### src/rtl/instruction_decoder.sv
// instruction_decoder: registered 4-bit-opcode decoder for a small ALU ISA.
// Define DEC_IMM_EN to enable the ADDI/SUBI immediate forms (otherwise 0x3/0x5 are illegal).
module instruction_decoder (
    input  logic        clk,
    input  logic        rst,
    input  logic [31:0] instruction,
    output logic        alu_src,
    output logic [1:0]  alu_op,
    output logic [3:0]  reg1,
    output logic [3:0]  reg2,
    output logic [3:0]  reg_dest,
    output logic [15:0] imm,
    output logic        reg_write,
    output logic        illegal
);
`ifdef DEC_IMM_EN
    localparam bit IMM_EN = 1'b1;
`else
    localparam bit IMM_EN = 1'b0;
`endif
    logic [3:0]  op;
    logic        is_imm_op, legal_reg, legal_imm;
    logic        alu_src_d, alu_src_q, reg_write_d, reg_write_q, illegal_d, illegal_q;
    logic [1:0]  alu_op_d, alu_op_q;
    logic [3:0]  reg1_d, reg1_q, reg2_d, reg2_q, reg_dest_d, reg_dest_q;
    logic [15:0] imm_d, imm_q;
    always_comb begin
        op          = instruction[31:28];
        is_imm_op   = (op == 4'h3) || (op == 4'h5);
        legal_reg   = (op == 4'h1) || (op == 4'h2) || (op == 4'h4) || (op == 4'h6) || (op == 4'h7);
        legal_imm   = IMM_EN && is_imm_op;
        illegal_d   = op[3] || (!IMM_EN && is_imm_op);
        alu_op_d    = !(legal_reg || legal_imm) ? 2'b00 :
                      (op == 4'h6) ? 2'b10 :
                      (op == 4'h7) ? 2'b11 :
                      (op == 4'h1 || op == 4'h4 || op == 4'h5) ? 2'b01 : 2'b00;
        alu_src_d   = legal_imm;
        reg_write_d = (legal_reg && op != 4'h1) || legal_imm;
        reg1_d      = (legal_reg || legal_imm) ? instruction[23:20] : 4'h0;
        reg2_d      = legal_reg ? instruction[19:16] : 4'h0;
        reg_dest_d  = reg_write_d ? instruction[27:24] : 4'h0;
        imm_d       = legal_imm ? instruction[15:0] : 16'h0;
    end
    always_ff @(posedge clk or posedge rst) begin
        if (rst) begin
            alu_src_q   <= 1'b0;
            alu_op_q    <= 2'b00;
            reg1_q      <= 4'h0;
            reg2_q      <= 4'h0;
            reg_dest_q  <= 4'h0;
            imm_q       <= 16'h0;
            reg_write_q <= 1'b0;
            illegal_q   <= 1'b0;
        end else begin
            alu_src_q   <= alu_src_d;
            alu_op_q    <= alu_op_d;
            reg1_q      <= reg1_d;
            reg2_q      <= reg2_d;
            reg_dest_q  <= reg_dest_d;
            imm_q       <= imm_d;
            reg_write_q <= reg_write_d;
            illegal_q   <= illegal_d;
        end
    end
    assign alu_src   = alu_src_q;
    assign alu_op    = alu_op_q;
    assign reg1      = reg1_q;
    assign reg2      = reg2_q;
    assign reg_dest  = reg_dest_q;
    assign imm       = imm_q;
    assign reg_write = reg_write_q;
    assign illegal   = illegal_q;
endmodule

### config.mk
export PLATFORM = ihp-sg13g2
export DESIGN_NAME = instruction_decoder
export DESIGN_NICKNAME = d
export VERILOG_FILES = /design/src/rtl/instruction_decoder.sv
export SDC_FILE = /design/constraint.sdc
export NUM_CORES = 1
export LEC_CHECK = 0
export BUFFER_PORTS_ARGS = -buffer_cell sg13g2_buf_4
export CAP_MARGIN = 5
export CORE_AREA = 17 17 80 83
export CTS_CLUSTER_DIAMETER = 60
export DETAILED_ROUTE_END_ITERATION = 8
export DIE_AREA = 0 0 97 100
export GPL_ROUTABILITY_DRIVEN = 0
export PLACE_DENSITY = 0.67
export SYNTH_ARGS = -nofsm -noshare
export SYNTH_HDL_FRONTEND = slang
export SYNTH_SLANG_ARGS = --single-unit
### constraint.sdc
create_clock -name clk -period 1.3 [get_ports clk]
set_input_delay 0.26 -clock clk [delete_from_list [all_inputs] [get_ports clk]]
set_output_delay 0.26 -clock clk [all_outputs]
set_load 0.05 [all_outputs]
# [Word level (Yosys, flattened, before mapping)]
# Index checks and enable logic that the tools add are counted.
[word_totals] reg_bits=16 in_bits=34 elab_cells=30 out_inout_bits=33
[classes] mux=7 n_reduce_logical=9 eq_ne=8
[op_table] operator="$eq A4 B3 Y1 const B" n=4
[op_table] operator="$mux W4" n=3
[op_table] operator="$eq A4 B2 Y1 const B" n=2
[op_table] operator="$logic_or A1 B1 Y1" n=8
[op_table] operator="$mux W2" n=3
[op_table] operator="$eq A4 B1 Y1 const B" n=1
[op_table] operator="$ne A4 B1 Y1 const B" n=1
[op_table] operator="$logic_and A1 B1 Y1" n=1
[op_table] operator="$mux W1" n=1

# [Longest topological paths before layout]
# Gate-level depths: netlist of the first run.
[logic_depth] word_depth=7 mapped_depth=3 ltp_nobuf=3

# [Worst setup path before layout of the first run]
# OpenSTA, ideal clock, no wires.
[synth_timing] kind="input -> register" from="input instruction[28]" to="register reg1_q[0] (netlist: reg1[0])" required_time_ns=1.170 path_stages=3 n_path_buf=0 setup_time_ns=0.130 arrival_time_ns=0.661 slack_ns=0.509 path_cell_list="xor2_1 -> o21ai_1 -> nor3_1"
[synth_between] elab_chain_len=6 elab_cells_between_ends=10 classes_between="5 x eq/ne; 1 x mux; 4 x reduce/logical"
[synth_lines] element="from (decl)" line_no="6" source="input logic [31:0] instruction,"
[synth_lines] element="$eq A4 B1 Y1 / $eq A4 B2 Y1 (equally long branches)" line_no="30" source="legal_reg = (op == 4'h1) || (op == 4'h2) || (op == 4'h4) || (op == 4'h6) || (op == 4'h7);"
[synth_lines] element="$logic_or A1 B1 Y1 (3 in series)" line_no="30"
[synth_lines] element="$logic_or A1 B1 Y1 (*)" line_no="30"
[synth_lines] element="$mux W4 (*)" line_no="39" source="reg1_d = (legal_reg || legal_imm) ? instruction[23:20] : 4'h0;"
[synth_lines] element="net reg1_d[0]" line_no="25" source="logic [3:0] reg1_d, reg1_q, reg2_d, reg2_q, reg_dest_d, reg_dest_q;"
[synth_lines] element="to (signal assigned)" line_no="57" source="reg1_q <= reg1_d;"
[synth_lines] element="to (decl)" line_no="25"
# Mark *: on every way through the listed nets, which the timed path passes. The rest lies on a longest branch.

# [Worst setup path after layout of the first run]
[layout_timing] from="input instruction[28]" to="register reg2_q[2] (netlist: reg2[2])"
[layout_between] elab_chain_len=6 elab_cells_between_ends=10 classes_between="5 x eq/ne; 1 x mux; 4 x reduce/logical"
[layout_lines] element="$eq A4 B1 Y1 / $eq A4 B2 Y1 (equally long branches)" line_no="30"
[layout_lines] element="$logic_or A1 B1 Y1 (3 in series)" line_no="30"
[layout_lines] element="$logic_or A1 B1 Y1 (*)" line_no="30"
[layout_lines] element="$mux W4 (*)" line_no="40" source="reg2_d = legal_reg ? instruction[19:16] : 4'h0;"
[layout_lines] element="net reg2_d[2]" line_no="25"
[layout_lines] element="to (signal assigned)" line_no="58" source="reg2_q <= reg2_d;"
[layout_lines] element="to (decl)" line_no="25"
# Marks and branches as above.

==> summary.md, run 1 <==
| Metric | Value |
|---|---|
| GRT overflow | 0 |
| Xor and xnor area share after synthesis | under 10% |
| Top cells by count, synth | buf_1 (18), dfrbpq_1 (16), inv_1 (13), nor3_1 (12) |
| Max-fanout violation count | 0 |
| Peak Freq | 1230 MHz |
| Count leader, synth | buf_1 |
| Multiplexer share of the synthesized area | 0% |
| Starting Density | 32.9% |
| Register area share after synthesis | between 60% and 70% |
| CTS tree | built |
| Final Power | 1.07 mW |
| Pin count of the biggest net entering global routing | 9 |
| Final hold vios | 0 |
| Antenna violations before repair | 0 |
| Sequential power share | 65.2% |
| Compound-Gate Fraction of Synth Area | 3.22% |
| Main combinational cell family by area after synthesis | buffers and inverters |
| Slew Viols, Final | 0 |
| Vias in the first global route | 558 |
| Max-cap violations | 0 |
| Final Cycle Share | 62.5% |
| Initial DRC Count | 32 |
| DR vias/cell | around 4.4 |
| Clock share of power | 16.5% |
| Drc violations | 0 |
| Synth area leaders | dfrbpq_1 (63%), buf_1 (11%), nor3_1 (8.8%) |
| Worst-path clk slew | ~50 ps |
| Area grow syn2layout | 43.4% |
| Core Util, Final | between 40 and 50% |
| Root Buffer | buf_2 |
| Top FF cell, synth | dfrbpq_1 |
| Gate power share | between 10% and 20% |
| Remaining antenna violation count after routing | 0 |
| DR WL/cell | 22.5 um |
| Hold Crit Class | input pin to flip-flop |
| Maximum vdd drop | 0.00282 V |
| Number of clock sinks | 16 |
| Minimum clock period | just over 800 ps |
| Post-place setup slack | 282 ps |
| Cells after Synth | 74 |
| Int Power | approximately 0.83 mW |
| Mapped cell area | about 0.0012 sq mm |
| Least-Margin Pin Slew | around 380 ps |
| Post-Route WL | ~2600 um |
| Nets | 150 |
| CTS resizes | 0 |
| Die height | approximately 100 um |
| First-pass GRT wire length | between 3000 and 4000 um |
| Unrepaired setup endpoints after global routing | false |
| Startpoint Class | input pin |
| Yosys warning count | 1 |
| Yosys cell types | 15 |
| DPL Wire Length | between 2000 and 2500 um |
| Outcome | finished clean |
| Post-synth top area share | a little over three fifths |
| Total Routing Usage GR | 4.02% |
| FP Rows | 16 |
| Synth Area per Inst | 16.8 sq um |
| Layout cell share with drive strength beyond 1 | between 30% and 40% |
| Max-Slew Margin vs Limit | between 80 and 90% |
| Number of hold buffers added after cts | 0 |
| Switch Pwr | roughly 0.24 mW |
| Crit Path Class | input pin to flip-flop |
| Pre-antenna DRT Iters | 2 |
| Postcts setup bufs | 0 |
| Dominant cell type by area after synthesis | dfrbpq_1 |
| Leakage | between 100 and 150 nW |
| Fillers | between 200 and 250 |
| Die X | 97 um |
| Max clock buf depth | 2 |
| Crit path max fanout | 8 |
| Core ar. | 0.00377 sq mm |
| PD cells | 601 mW/mm^2 |
| Simple-gate share of the synthesized area | approximately 14% |
| Hold slack | about 210 ps |
| Vias | slightly above 500 |
| Setup ws final | between 400 and 500 ps |
| Setup crit end kind | flip-flop |
| Worst EP required | approximately 1400 ps |
| FF+latch count, synth | 16 |
| Port-buffer cells | 33 |
| Setup violators final | 0 |
| Io pins | 67 |
| Tapcells | 0 |
| CTS Buf Count | 5 |
| H-tree levels | 2 |
| Setup_tns | 0 ps |
| Critical Path AT | 870 ps |
| Full die area | slightly below 0.01 sq mm |
| Switching share of power | 22.2% |
| Antenna diodes | 0 |
==> layout make-up <==
type | instances | area, sq um | share of cell area, %
clock buffers | 5 | 45.4 | 2.55
inverters | 13 | 70.8 | 3.98
multi-input cells | 26 | 249 | 14.0
flip-flops and latches | 16 | 784 | 44.0
tie cells | 17 | 123 | 6.93
repair buffers | 37 | 508 | 28.5
==> cell usage in the layout (no fill, tap or decap) <==
| cell type | count |
|---|---|
| a21oi_1 | 2 |
| o21ai_1 | 1 |
| dfrbpq_1 | 16 |
| nand3_1 | 1 |
| nand2_1 | 1 |
| nand3b_1 | 1 |
| xor2_1 | 2 |
| a21o_1 | 1 |
| tielo | 17 |
| nand2b_1 | 2 |
| buf_1 | 4 |
| buf_2 | 5 |
| buf_4 | 33 |
| nor2b_1 | 1 |
| nor3_1 | 12 |
| nor2_1 | 2 |
| inv_1 | 13 |
==> final timing paths <==
path	start	endpoint	slack (ps)	cells after the start
min in group asynchronous	rst	reg1[0]	520	3
min	instruction[31]	alu_op[0]	210	2
max	instruction[28]	reg2[2]	490	4
max in group asynchronous	rst	reg1[1]	760	3
==> cells by family after synthesis <==
logic type,after synthesis
XOR/XNOR,2
other,1
AO/OA/AOI/OAI,4
flip-flops,16
buffers and inverters,31
AND/OR/NAND/NOR,20
==> per-layer routing <==
metal | up-vias | GRT usage, % | routed length (um)
Metal5 | - | 0 | 0
Metal4 | 0 | 0 | 0
Metal3 | 0 | 7.06 | 1410
Metal2 | 219 | 9.32 | 1150
Metal1 | 288 | - | -
==> sequential cells by signal, summed over array words and instances, names as in the netlist <==
name	flops
alu_op	2
illegal	1
reg1	4
reg2	4
reg_dest	4
reg_write	1
==> through the flow <==
| stage | cell area (sq um) | cells |
|---|---|---|
| final | 1780 | 114 |
| after global routing | 1780 | 114 |
| after CTS | 1780 | 114 |
| after detailed placement | 1730 | 109 |
| after global placement | 1730 | 109 |
| after floorplan | 1360 | 90 |
==> power groups by stage <==
stage	Combinational, mW	Sequential [mW]	Clock, mW
final	0.196	0.698	0.177
after global placement	0.195	0.706	0
after global routing	0.209	0.698	0.205
after floorplan	0.0858	0.750	0
after detailed placement	0.196	0.706	0
after CTS	0.196	0.697	0.184
==> worst max-delay path, cell delays in order <==
cell and delay, ps:
buf_4 70, xor2_1 110, o21ai_1 330, nor3_1 100
Note: power is estimated with default switching activity, not from simulation.
==> run 2: changes to the inputs <==
==> constraint.sdc (replaced) <==
create_clock -name clk -period 0.8 [get_ports clk]
set_input_delay 0.16 -clock clk [delete_from_list [all_inputs] [get_ports clk]]
set_output_delay 0.16 -clock clk [all_outputs]
set_load 0.05 [all_outputs]
==> run 2 against run 1 <==
Final area increased by 1.4%. First-iteration DRC count decreased by 69%. Sequential share of layout area decreased by 0.62 points. Core utilization increased by 0.67 points. Critical path depth decreased by 3. Via count unchanged. Critical endpoint is now reg1[0].
==> summary.md, run 2 (synthesized netlist as in run 1, its figures left out) <==
| Metric | Value |
|---|---|
| FP Rows | 16 (unchanged) |
| Crit path max fanout | 1 (-7) |
| Core ar. | 0.00377 sq mm (unchanged) |
| Antenna diodes | 0 (unchanged) |
| Leakage | 134 nW (-1.2%) |
| Max-cap violations | 0 (unchanged) |
| DR vias/cell | 4.41 (-0.87%) |
| DR WL/cell | 21.6 um (-3.8%) |
| Pre-antenna DRT Iters | 4 (+2) |
| GR Metal4 Demand/Resource | 0% (unchanged) |
| FF/Latch Area | 784 sq um (unchanged) |
| Remaining antenna violation count after routing | 0 (unchanged) |
| GR Metal2 Demand/Resource | 8.26% (-1.1 points) |
| Full die area | 0.00970 sq mm (unchanged) |
| Hold Startpoint | instruction[22] |
| Post-Route WL | 2490 um (-2.9%) |
| PD cells | 969 mW/mm^2 (+61%) |
| Core Util, Final | 47.8% (+0.67 points) |
| Root Buffer | buf_2 |
| Vias | 507 (unchanged) |
| Metal3 Use GR | 7.41% (+0.34 points) |
| Postcts setup bufs | 0 (unchanged) |
| Io pins | 67 (unchanged) |
| Number of clock sinks | 16 (unchanged) |
| Least-Margin Pin Slew | 207 ps (-169 ps) |
| Max clock buf depth | 2 (unchanged) |
| Slowest Stage Delay on Critical Path | 190 ps (-140 ps) |
| Peak Freq | about 1500 MHz |
| Antenna violations before repair | 0 (unchanged) |
| Total Routing Usage GR | 3.90% (-0.12 points) |
| WP buf/inv | 1 (unchanged) |
| GRT overflow | 0 (unchanged) |
| Final Cycle Share | between 80 and 90% |
| Commonest cells after routing, fill and taps aside | buf_4 (33), tielo (17), dfrbpq_1 (16), inv_1 (13), nor3_1 (12) |
| Worst-path cell chain | buf_4 |
| Worst EP required | 640 ps (-710 ps) |
| Placed Instances | 110 (+0.92%) |
| CTS resizes | 0 (unchanged) |
| Multi-input gate area | 249 sq um (unchanged) |
| Vias in the first global route | 579 (+3.8%) |
| Initial DRC Count | 10 (-69%) |
| Number of hold buffers added after cts | 0 (unchanged) |
| Outcome | finished clean |
| Crit Path Class | flip-flop to output pin |
| Most Used Layer, Global Route | Metal2 |
| Die height | 100 um (unchanged) |
| Hold Path End | reg1[2] |
| Hold Crit Class | input pin to flip-flop |
| Finished Layout Cells | 115 (+0.88%) |
| CP top delay family | flip-flops |
| Worst hold stages | 3 (+1) |
| Drc violations | 0 (unchanged) |
| Starting Density | 32.9% (unchanged) |
| CTS tree | built |
| Setup violators final | 0 (unchanged) |
| DPL Wire Length | 2120 um (-3.4%) |
| Worst-path clk slew | 50 ps (about the same) |
| Port-buffer cells | 33 (unchanged) |
| Critical Path AT | 490 ps (-380 ps) |
| Tapcells | 0 (unchanged) |
| Startpoint Class | flip-flop |
| Setup crit end kind | output pin |
| Layout cell share with drive strength beyond 1 | 34.8% (+1.4 points) |
| Die X | 97 um (unchanged) |
| Final hold vios | 0 (unchanged) |
| Fillers | 232 (+0.43%) |
| Area grow syn2layout | 45.5% |
| Max-Slew Margin vs Limit | 91.8% (+6.7 points) |
| H-tree levels | 2 (unchanged) |
| Nets | 151 (+0.67%) |
| CTS Buf Count | 5 (unchanged) |
| Pin count of the biggest net entering global routing | 9 (unchanged) |
| CP max stage cell | dfrbpq_1 |
| Slew Viols, Final | 0 (unchanged) |
| Minimum clock period | 648 ps |
| Maximum vdd drop | 0.00398 V (+42%) |
| Max-fanout violation count | 0 (unchanged) |
| Unrepaired setup endpoints after global routing | false |
| First-pass GRT wire length | 3770 um (-3.5%) |
| Most common cell after layout, fill and taps aside | buf_4 |
run 2: cell types whose count changed in the layout (fill, tap and decap cells not counted), sizes merged:
cell  before  now
buf       42   43
run 2: tightest hold or removal path, stage by stage:
cell	delay, ps
buf_4	60
inv_1	30
nor3_1	30
run 2: routing by layer:
| layer | part of all wire (%) | wire length [um] |
|---|---|---|
| Metal5 | 0 | 0 |
| Metal2 | 44 | 1100 |
| Metal3 | 56 | 1380 |
| Metal4 | 0.16 | 4 |
run 2: how the worst max path moves through the flow:
| stage | startpoint | end | slack, ps | depth (start not counted) |
|---|---|---|---|---|
| finish | reg1[0] | reg1[0] | 150 | 1 |
| global route | illegal | illegal | 110 | 1 |
| CTS | reg1[0] | reg1[0] | 140 | 1 |
| detailed placement | instruction[30] | reg1[3] | -7 | 5 |
| global placement | instruction[30] | reg1[3] | 30 | 5 |
| floorplan | instruction[28] | reg1[0] | 110 | 3 |
run 2: power by group:
part	total, mW	switching, mW	internal [mW]
registers	1.13	0.00765	1.13
clock network	0.287	0.163	0.123
logic	0.329	0.217	0.113
run 2: cell type report:
| cell class | count | share of cell area, % |
|---|---|---|
| clock buffers | 5 | 2.51 |
| inverters | 13 | 3.92 |
| multi-input cells | 26 | 13.8 |
| flip-flops and latches | 16 | 43.4 |
| tie cells | 17 | 6.83 |
| repair buffers | 38 | 29.5 |
run 2: per-stage QoR:
step	power, mW	hold slack (ps)	TNS [ps]	instance area (sq um)	setup slack [ps]
global route	1.81	102	0	1810	105
finish	1.75	120	0	1810	152
global placement	1.47	311	0	1760	27.1
floorplan	1.36	219	0	1360	109
CTS	1.76	118	0	1810	145
detailed placement	1.48	312	-6.54	1760	-6.54
==> run 3: changes to the inputs <==
--- a/config.mk
+++ b/config.mk
@@ -5,6 +5,7 @@
 export SDC_FILE = /design/constraint.sdc
 export NUM_CORES = 1
 export LEC_CHECK = 0
+export ABC_AREA = 1
 export BUFFER_PORTS_ARGS = -buffer_cell sg13g2_buf_4
 export CAP_MARGIN = 5
 export CORE_AREA = 17 17 80 83
@@ -12,7 +13,7 @@
 export DETAILED_ROUTE_END_ITERATION = 8
 export DIE_AREA = 0 0 97 100
 export GPL_ROUTABILITY_DRIVEN = 0
-export PLACE_DENSITY = 0.67
+export PLACE_DENSITY = 0.69
 export SYNTH_ARGS = -nofsm -noshare
 export SYNTH_HDL_FRONTEND = slang
 export SYNTH_SLANG_ARGS = --single-unit
==> run 3 against run 2 <==
Final area is 2.0% higher. Non-clock buffer count unchanged. Via count is 6.9% lower. Sequential cell count did not move. Wire length grew 3.6%. Die area unchanged. Hold slack worse by 2.0 ps. Worst setup slack about the same. Final cell count is 4.3% lower. Synthesized cell count decreased by 6.8%. Fmax about the same. Clock power about the same. Critical path type unchanged.
==> summary.md, run 3 <==
| Metric | Value |
|---|---|
| Metal4 wire length | 0 um (-100%) |
| Die X | 97 um (unchanged) |
| Starting Density | 34.0% (+1.2 points) |
| Max clock buf depth | 2 (unchanged) |
| Die height | 100 um (unchanged) |
| Leakage | 134 nW (+0.12%) |
| Slew Viols, Final | 0 (unchanged) |
| Mapped cell area | 0.00128 sq mm (+3.5%) |
| Count leader, synth | buf_1 |
| Synth area leaders | dfrbpq_1 (61%), nor2b_2 (11%), buf_1 (9.6%) |
| CP top delay family | flip-flops |
| FF/Latch Area | 784 sq um (unchanged) |
| Worst-path cell chain | buf_4 |
| Setup violators final | 0 (unchanged) |
| Synth Area per Inst | 18.6 sq um (+11%) |
| DR WL/cell | 23.4 um (+8.3%) |
| Root Buffer | buf_2 |
| Initial DRC Count | 23 (+13) |
| Setup_tns | 0 ps (unchanged) |
| H-tree levels | 2 (unchanged) |
| PD cells | 969 mW/mm^2 (about the same) |
| Io pins | 67 (unchanged) |
| Drc violations | 0 (unchanged) |
| Metal3 WL | 1360 um (-1.4%) |
| Full die area | 0.00970 sq mm (unchanged) |
| Vias | 472 (-6.9%) |
| Maximum vdd drop | 0.00449 V (+13%) |
| Remaining antenna violation count after routing | 0 (unchanged) |
| DPL Wire Length | 2220 um (+4.6%) |
| Max-cap violations | 0 (unchanged) |
| Worst Setup EP | reg1[2] |
| Layout cell share with drive strength beyond 1 | 55.5% (+21 points) |
| Peak Freq | 1540 MHz (about the same) |
| Crit path max fanout | 1 (unchanged) |
| Antenna violations before repair | 0 (unchanged) |
| Core ar. | 0.00377 sq mm (unchanged) |
| Worst EP required | 640 ps (about the same) |
| Hold slack | 118 ps (-1.97 ps) |
| First-pass GRT wire length | 3970 um (+5.6%) |
| Critical Path AT | 490 ps (about the same) |
| Yosys warning count | 1 (unchanged) |
| FP Rows | 16 (unchanged) |
| Final Power | 1.79 mW (+2.1%) |
| Final hold vios | 0 (unchanged) |
| Postcts setup bufs | 0 (unchanged) |
| Commonest cells after routing, fill and taps aside | buf_4 (34), tielo (17), dfrbpq_1 (16), nor2b_2 (11), buf_2 (7) |
| Minimum clock period | 648 ps (-0.248 ps) |
| Number of hold buffers added after cts | 0 (unchanged) |
| CP max stage cell | dfrbpq_1 |
| Slowest Stage Delay on Critical Path | 180 ps (about the same) |
| Least-Margin Pin Slew | 194 ps (-12.3 ps) |
| Most common cell after layout, fill and taps aside | buf_4 |
| Unrepaired setup endpoints after global routing | false |
| Stages on the worst setup path | 1 (unchanged) |
| Worst-path clk slew | 50 ps (about the same) |
| Total Routing Usage GR | 4.08% (+0.18 points) |
| Number of clock sinks | 16 (unchanged) |
| Setup crit end kind | output pin |
| DR vias/cell | 4.29 (-2.7%) |
| CTS tree | built |
| Final instance area | 0.00184 sq mm (+2.0%) |
| Crit Path Class | flip-flop to output pin |
| Startpoint Class | flip-flop |
| CP startpoint | reg1[2] |
| Multi-input gate area | 296 sq um (+19%) |
| Outcome | finished clean |
| DRT Metal2 WL | 1210 um (+10%) |
| Placed inst area | 0.00180 sq mm (+2.1%) |
| CTS Buf Count | 5 (unchanged) |
| Fillers | 226 (-2.6%) |
| FF+latch count, synth | 16 (unchanged) |
| Max-Slew Margin vs Limit | 92.2% (+0.49 points) |
| Hold Crit Class | input pin to flip-flop |
| Vias in the first global route | 558 (-3.6%) |
| Top cells by count, synth | buf_1 (17), dfrbpq_1 (16), nor2b_2 (11), inv_1 (6), nor3_1 (4) |
| Pin count of the biggest net entering global routing | 9 (unchanged) |
| Area grow syn2layout | 43.4% |
| CTS resizes | 0 (unchanged) |
| Cells after Synth | 69 (-6.8%) |
| Core Util, Final | 48.8% (+0.96 points) |
| Nets | 146 (-3.3%) |
| Top FF cell, synth | dfrbpq_1 |
| Pre-antenna DRT Iters | 3 (-1) |
| Post-Route WL | 2580 um (+3.6%) |
| Final Cycle Share | 81.0% (about the same) |
| Yosys cell types | 17 (+2) |
| Port-buffer cells | 33 (unchanged) |
| WP buf/inv | 1 (unchanged) |
| Tapcells | 0 (unchanged) |
| Antenna diodes | 0 (unchanged) |
| Post-synth top area share | 61.0% (-2.1 points) |
| GRT overflow | 0 (unchanged) |
| Dominant cell type by area after synthesis | dfrbpq_1 |
| Register area share after synthesis | 61.0% (-2.1 points) |
| Max-fanout violation count | 0 (unchanged) |
[run 3: metal layers]
metal   up-vias  track usage [%]  part of all wire [%]
Metal1      270                -                     -
Metal4        0                0                     0
Metal3        0             7.10                    53
Metal2      202             9.54                    47
Metal5        -                0                     0
[run 3: area by class of cell]
type | instances | share of cell area (%)
Clock buffer | 5 | 2.46
Inverter | 8 | 2.76
Multi-Input combinational cell | 26 | 16.1
Timing Repair Buffer | 38 | 29.5
Sequential cell | 16 | 42.6
Tie cell | 17 | 6.70
[run 3: report_power, final]
| group | total, mW | switching (mW) | internal (mW) |
|---|---|---|---|
| sequential | 1.14 | 0.00852 | 1.13 |
| combinational | 0.356 | 0.226 | 0.130 |
| clock | 0.289 | 0.166 | 0.123 |
| total | 1.79 | 0.400 | 1.38 |
[run 3: how the worst min path moves through the flow]
stage / from / endpoint / slack, ps / depth (start not counted)
after floorplan: instruction[31] / alu_op[1] / 220 / 1
after detailed placement: instruction[31] / alu_op[1] / 310 / 2
after global placement: instruction[31] / alu_op[1] / 310 / 2
final: instruction[31] / alu_op[1] / 120 / 2
after CTS: instruction[31] / alu_op[1] / 110 / 2
after global routing: instruction[31] / alu_op[1] / 100 / 2
[run 3: stage by stage]
stage,setup slack [ps],instances
after floorplan,121,85
after detailed placement,-2.40,105
after global placement,19.4,105
after global routing,106,110
final,152,110
after CTS,138,110
[run 3: cell families after synthesis]
| logic type | after synthesis | synth area share, % |
|---|---|---|
| AOI/OAI and AO/OA | 2 | 1.55 |
| xor gates and xnor gates | 1 | 1.13 |
| buffers and inverters | 26 | 15.4 |
| DFF | 16 | 61.0 |
| other | 1 | 0.565 |
| and+or+nand+nor | 23 | 20.3 |
